### src/rtl/rv32_pkg.sv
// Shared register-file constants and the register-index type.
// Latency: n/a (declarations only).
// Backpressure: n/a.
//
// Contents: default data width, default register count, register index type.
package rv32_pkg;

    localparam int XLEN_DEF   = 32;
    localparam int NREGS_DEF  = 32;
    localparam int REG_AW_DEF = $clog2(NREGS_DEF);

    typedef logic [REG_AW_DEF-1:0] reg_idx_t;

endpackage

### src/rtl/regfile_busy_tracker.sv
// Per-register busy bits with reservation, writeback clear and flush.
// Latency: rsv_ok/rd_busy combinational; busy bits and busy_cnt update on the next edge.
// Backpressure: a reservation on a busy register is refused (rsv_ok=0) and changes no state.
//
// Ports:
//   clk, rst_n        clock, async active-low reset
//   upd_en            state may update on this edge (low on the reset-release edge)
//   wb_en, wb_addr    writeback clears the target busy bit
//   rsv_en, rsv_addr  reservation request; rsv_ok is the combinational grant
//   flush             clears every busy bit, overriding a same-cycle reservation
//   rd_addr, rd_busy  per-read-port busy lookup
//   busy_cnt          registered popcount of the busy bits
module regfile_busy_tracker
    import rv32_pkg::*;
#(
    parameter int NREGS = NREGS_DEF,
    parameter int NRD   = 2,
    parameter int AW    = $clog2(NREGS)
) (
    input  logic              clk,
    input  logic              rst_n,
    input  logic              upd_en,
    input  logic              wb_en,
    input  logic [AW-1:0]     wb_addr,
    input  logic              rsv_en,
    input  logic [AW-1:0]     rsv_addr,
    input  logic              flush,
    input  logic [NRD*AW-1:0] rd_addr,
    output logic              rsv_ok,
    output logic [NRD-1:0]    rd_busy,
    output logic [AW:0]       busy_cnt
);

    localparam int CW = AW + 1;

    logic [NREGS-1:0] busy_q;
    logic [NREGS-1:0] busy_nxt;
    logic [CW-1:0]    cnt_nxt;

    // A same-cycle writeback to the target frees it, so the reservation may
    // take over; register 0 is never tracked and is always grantable.
    assign rsv_ok = rsv_en && ((rsv_addr == '0) || !busy_q[rsv_addr] ||
                               (wb_en && (wb_addr == rsv_addr)));

    // Order matters: the reservation set wins over the writeback clear, and
    // flush wins over both.
    always_comb begin
        busy_nxt = busy_q;
        if (wb_en) begin
            busy_nxt[wb_addr] = 1'b0;
        end
        if (rsv_ok) begin
            busy_nxt[rsv_addr] = 1'b1;
        end
        busy_nxt[0] = 1'b0;
        if (flush) begin
            busy_nxt = '0;
        end
    end

    // Popcount of the post-edge state so busy_cnt matches busy_q exactly.
    // Bit 0 is excluded, so the count tops out at NREGS-1 and never wraps.
    always_comb begin
        cnt_nxt = '0;
        for (int k = 1; k < NREGS; k++) begin
            cnt_nxt = cnt_nxt + CW'(busy_nxt[k]);
        end
    end

    always_ff @(posedge clk or negedge rst_n) begin
        if (!rst_n) begin
            busy_q   <= '0;
            busy_cnt <= '0;
        end else if (upd_en) begin
            busy_q   <= busy_nxt;
            busy_cnt <= cnt_nxt;
        end
    end

    // A read that is bypassed from the current writeback sees the final
    // value, so it is not reported busy.
    for (genvar gi = 0; gi < NRD; gi++) begin : g_rd_busy
        logic [AW-1:0] addr;
        assign addr        = rd_addr[gi*AW +: AW];
        assign rd_busy[gi] = busy_q[addr] && !(wb_en && (wb_addr == addr));
    end

endmodule

### src/rtl/regfile_scoreboard.sv
// Register file with writeback bypass and a per-register reservation scoreboard.
// Latency: reads, rd_busy and rsv_ok combinational; writes and busy state update on the next edge.
// Backpressure: rsv_ok=0 when the destination already has an outstanding reservation.
//
// Ports:
//   clk, rst_n                 clock, async active-low reset
//   rd_addr, rd_data, rd_busy  NRD read ports (packed, port i at [i*W +: W])
//   wb_en, wb_addr, wb_data    writeback; x0 writes are dropped
//   rsv_en, rsv_addr, rsv_ok   destination reservation request and grant
//   flush                      drop all pending reservations
//   busy_cnt                   number of reserved registers (registered)
module regfile_scoreboard
    import rv32_pkg::*;
#(
    parameter int XLEN  = XLEN_DEF,
    parameter int NREGS = NREGS_DEF,
    parameter int NRD   = 2,
    parameter int AW    = $clog2(NREGS)
) (
    input  logic                clk,
    input  logic                rst_n,
    input  logic [NRD*AW-1:0]   rd_addr,
    output logic [NRD*XLEN-1:0] rd_data,
    output logic [NRD-1:0]      rd_busy,
    input  logic                wb_en,
    input  logic [AW-1:0]       wb_addr,
    input  logic [XLEN-1:0]     wb_data,
    input  logic                rsv_en,
    input  logic [AW-1:0]       rsv_addr,
    output logic                rsv_ok,
    input  logic                flush,
    output logic [AW:0]         busy_cnt
);

    logic            run_q;
    logic [XLEN-1:0] regs_q [NREGS];

    // Reset release is taken on an edge: the first edge after rst_n rises
    // only arms run_q, so no write or reservation lands on it.
    always_ff @(posedge clk or negedge rst_n) begin
        if (!rst_n) begin
            run_q <= 1'b0;
        end else begin
            run_q <= 1'b1;
        end
    end

    always_ff @(posedge clk or negedge rst_n) begin
        if (!rst_n) begin
            for (int k = 0; k < NREGS; k++) begin
                regs_q[k] <= '0;
            end
        end else if (run_q && wb_en && (wb_addr != '0)) begin
            regs_q[wb_addr] <= wb_data;
        end
    end

    for (genvar gi = 0; gi < NRD; gi++) begin : g_rd
        logic [AW-1:0] addr;
        assign addr = rd_addr[gi*AW +: AW];
        assign rd_data[gi*XLEN +: XLEN] =
            (addr == '0)                    ? '0      :
            (wb_en && (wb_addr == addr))    ? wb_data :
                                              regs_q[addr];
    end

    regfile_busy_tracker #(
        .NREGS (NREGS),
        .NRD   (NRD),
        .AW    (AW)
    ) u_busy (
        .clk      (clk),
        .rst_n    (rst_n),
        .upd_en   (run_q),
        .wb_en    (wb_en),
        .wb_addr  (wb_addr),
        .rsv_en   (rsv_en),
        .rsv_addr (rsv_addr),
        .flush    (flush),
        .rd_addr  (rd_addr),
        .rsv_ok   (rsv_ok),
        .rd_busy  (rd_busy),
        .busy_cnt (busy_cnt)
    );

endmodule

### config.mk
export PLATFORM = asap7
export DESIGN_NAME = regfile_scoreboard
export DESIGN_NICKNAME = d
export VERILOG_FILES = /design/src/rtl/rv32_pkg.sv /design/src/rtl/regfile_busy_tracker.sv /design/src/rtl/regfile_scoreboard.sv
export SDC_FILE = /design/constraint.sdc
export NUM_CORES = 2
export LEC_CHECK = 0
export BUFFER_PORTS_ARGS = -buffer_cell BUFx3_ASAP7_75t_R
export CORE_MARGIN = 1.2
export CORE_UTILIZATION = 45
export CORNER = TC
export DETAILED_ROUTE_END_ITERATION = 16
export PLACE_DENSITY_LB_ADDON = 0.12
export REMOVE_ABC_BUFFERS = 1
export SLEW_MARGIN = 5
export SYNTH_ARGS = -nofsm -noshare
export SYNTH_HDL_FRONTEND = slang
export SYNTH_HIERARCHICAL = 1
export SYNTH_MINIMUM_KEEP_SIZE = 0
export SYNTH_SLANG_ARGS = --single-unit
### constraint.sdc
# times in ps, capacitances in fF
create_clock -name clk -period 1050 [get_ports clk]
set_clock_uncertainty 10 [all_clocks]
set_input_delay 105 -clock clk [delete_from_list [all_inputs] [get_ports clk]]
set_output_delay 105 -clock clk [all_outputs]
set_load 2 [all_outputs]
==> impl_metrics.ini <==
[grt]
grt_pass1_vias = 64893
grt_max_degree = 139
grt_overflow = 0
grt_pass1_wl_microns = 44800
track_usage_pct = 15.4

[power_and_ir_drop]
vdd_ir_drop_max_v = 0.00209
power_mw = 3.81
p_leak_nw = 716
p_per_area_nw_per_um2 = 3630

[run]
drv_cap = 0

[routing]
via_per_inst = 9.11
routed_wl_microns = 32500
drtIter0Drc = 2448
drtAntennaViolNets = 0
vias = 78894
drtPass1Iterations = 5
wl_per_cell_microns = 3.75
drc = 0

[synthesis]
synthAdderAreaFrac_pct = 0.522
synth_most_common_cell = AO21x1
synth_commonest_cells = AO21x1 (1306), NOR2x1 (1045), DFFASRHQNx1 (1029), NAND2x1 (787), OA211x2 (700)
synthFlopType = DFFASRHQNx1
yosysSeqAreaShare_pct = 39.4
yosys.area_share.xor_xnor_pct = 0.389
yosys.area_share.simple_pct = 22.9
synth_top_area_cell = DFFASRHQNx1
synthCells = 7566
avgSynthCellArea_sq_um = 0.131
synth.top_cell.area_share_pct = 39.4
yosysWarnings = 33
postSynth.asyncResetShare_pct = 100
syn_area_sq_um = 989
synth_compound_area_share_pct = 28.7
synthTopCellsByArea = DFFASRHQNx1 (39%), AO21x1 (12%), NOR2x1 (9.2%)
synth_comb_area_leader = compound AO/OA/AOI/OAI gates
yosysUniqueCellTypes = 51
synth_seq_cells = 1029

[worst_setup_path]
required_ps = 1122
cp.arrival_ps = 1062
startpoint_type = flop
reg2reg_slack_ps = 60
reg2reg_from = u_busy/busy_q[29]
rr_endpoint = u_busy/busy_cnt[3]
endpoint_kind = flop
path_class = reg2reg
critical_path.max_fanout = 15
ff2ff_path_depth = 27

[cells_and_area]
multiInputGateArea_sq_um = 520
syn_to_final_growth_pct = 6.23
drive_gt1_share_pct = 22.6
diodes = 0
fillers = 11499
regArea_sq_um = 390
fin_nets = 8258

[timing]
finalSetupViolations = 0
worstMarginPinSlew_ps = 313
worst_slack_ps = 59.5
rsz0062_at_grt = false
fmaxAchievable_ghz = 1.01
maxSlewViolCount = 0
period_share_pct = 94.3
fin_crit_ps = 990
maxSlewHeadroom_pct = 2.14
hold_viol = 0

[floorplanning]
start_util_pct = 45.2
dieArea_sq_um = 2430
boundaryPins = 130
design.core.area_sq_um = 2190
die_h_microns = 49.3
die_w_microns = 49.3
rows = 173

[placement]
post-dp-hpwl_microns = 18600
pre_cts_slack_ps = 2.34
place_congestion = 0.588
numPortBuffers = 128

[run_status]
status = completed

[clock_network]
clk_latency_ps = 103
numCtsBuffers = 60
cts_setup_buffers = 0
htree_levels = 2
clock-sinks = 1029
cts_tree = built
cts_root_buf = BUFx16f
clkTransAtPathRegs_ps = 17
cts_buffer_depth = 3

[worst_hold_path]
hp-class = in2async
[what timing repair did]
| action | 4_1_cts | 5_1_grt |
|---|---|---|
| hold endpoints to repair | 33 | 0 |
| gates resized for setup | 0 | 0 |
| hold buffers | 3 | 0 |
[flip-flops by register name (all words and copies together) (netlist names)]
| name | flops |
|---|---|
| u_busy/busy_q | 31 |
| run_q | 1 |
| u_busy/busy_cnt | 5 |
| regs_q | 992 |
[kinds of logic (layout without fill, tap and decap cells)]
family,count (synthesis),in the layout
other,3,1031
and+or+nand+nor,2555,2555
buffers and inverters,1249,880
adders and majority gates,26,26
AOI/OAI and AO/OA,2680,2680
DFF,1029,1029
xor gates and xnor gates,24,24
[worst max-delay path, cell delays in order, from the launching register on]
cell and delay (ps):
DFFASRHQNx1 86, NOR2x1 23, AO21x1 25, AND3x1 17, AO21x1 22, OR5x1 51
OAI22x1 24, BUFx3 36, AND3x1 32, OAI21x1 14, FAx1 80, FAx1 82
INVx1 20, FAx1 42, INVx1 17, FAx1 45, INVx1 22, FAx1 44
INVx1 18, FAx1 41, INVx1 17, FAx1 19, INVx1 17, FAx1 32
FAx1 37, XNOR2x2 45, XNOR2x2 28, AO21x1 18
[metal layers]
metal  global-route usage [%]  vias up  wire length, microns
M1                          -    26028                     -
M2                       36.4    45694                 11200
M3                       32.2     6697                 16000
M4                       3.95      469                  4430
M5                       2.32        4                   730
M6                          0        2                     3
M7                     0.0408        -                     9
[stage by stage]
stage | setup TNS [ps] | instance area (sq um) | hold WS, ps | std cells | util (%)
after floorplan | -21.5 | 977 | 59.0 | 7836 | -
after global placement | -1.17 | 1020 | 60.6 | 8544 | 46.5
after detailed placement | 0 | 1020 | 60.2 | 8544 | 46.5
after CTS | 0 | 1050 | 13.6 | 8657 | 48.0
after global routing | 0 | 1050 | 28.9 | 8658 | 48.1
final | 0 | 1050 | 33.7 | 8658 | 48.1
[cell type report]
type,instances,share of cell area [%]
clock inverter,24,0.228
multi-input combinational,5285,49.5
timing repair buffer,279,2.73
inverter,491,2.08
clock buffer,86,2.87
tap,433,1.20
tie,1031,4.29
sequential,1029,37.1
[cell usage in the layout (no fill, tap or decap), types with 9 or more instances in the layout]
cell type	n
AO21x1	1306
NOR2x1	1045
TIEHIx1	1030
DFFASRHQNx1	1029
NAND2x1	787
OA211x2	700
INVx1	477
AND2x2	251
OA21x2	247
BUFx3	221
OR3x1	152
AND3x1	107
OR2x2	95
AO221x1	71
OR4x1	71
AOI211x1	56
BUFx24	56
OAI21x1	47
AO32x1	44
BUFx6f	40
AOI22x1	35
OA31x2	31
AO21x2	31
AOI21x1	30
FAx1	24
BUFx10	22
XOR2x2	16
INVx3	14
AO33x2	14
AOI221x1	12
NOR2x2	12
AO22x1	11
OA222x2	11
OR5x1	11
AND4x1	11
BUFx8	11
OA33x2	10
INVx4	10
AO211x2	9
[how the worst max path moves through the flow]
stage	end	slack, ps	cells after the start	startpoint
6_report	u_busy/busy_cnt[3]	60	27	u_busy/busy_q[29]
5_1_grt	u_busy/busy_cnt[3]	24	27	u_busy/busy_q[29]
4_1_cts	u_busy/busy_cnt[3]	65	27	u_busy/busy_q[29]
3_5_place_dp	u_busy/busy_cnt[3]	2	29	rsv_addr[1]
3_3_place_gp	u_busy/busy_cnt[3]	-1	29	rsv_addr[1]
2_1_floorplan	rd_data[49]	-3	6	rd_addr[5]
[where the power goes]
| part | leakage, nW | switching [mW] | internal, mW | total [mW] |
|---|---|---|---|---|
| Sequential | 197 | 0.238 | 1.37 | 1.61 |
| Clock | 51.0 | 0.453 | 0.650 | 1.10 |
| Combinational | 468 | 0.514 | 0.588 | 1.10 |
Power figures use the tool's default switching activity.
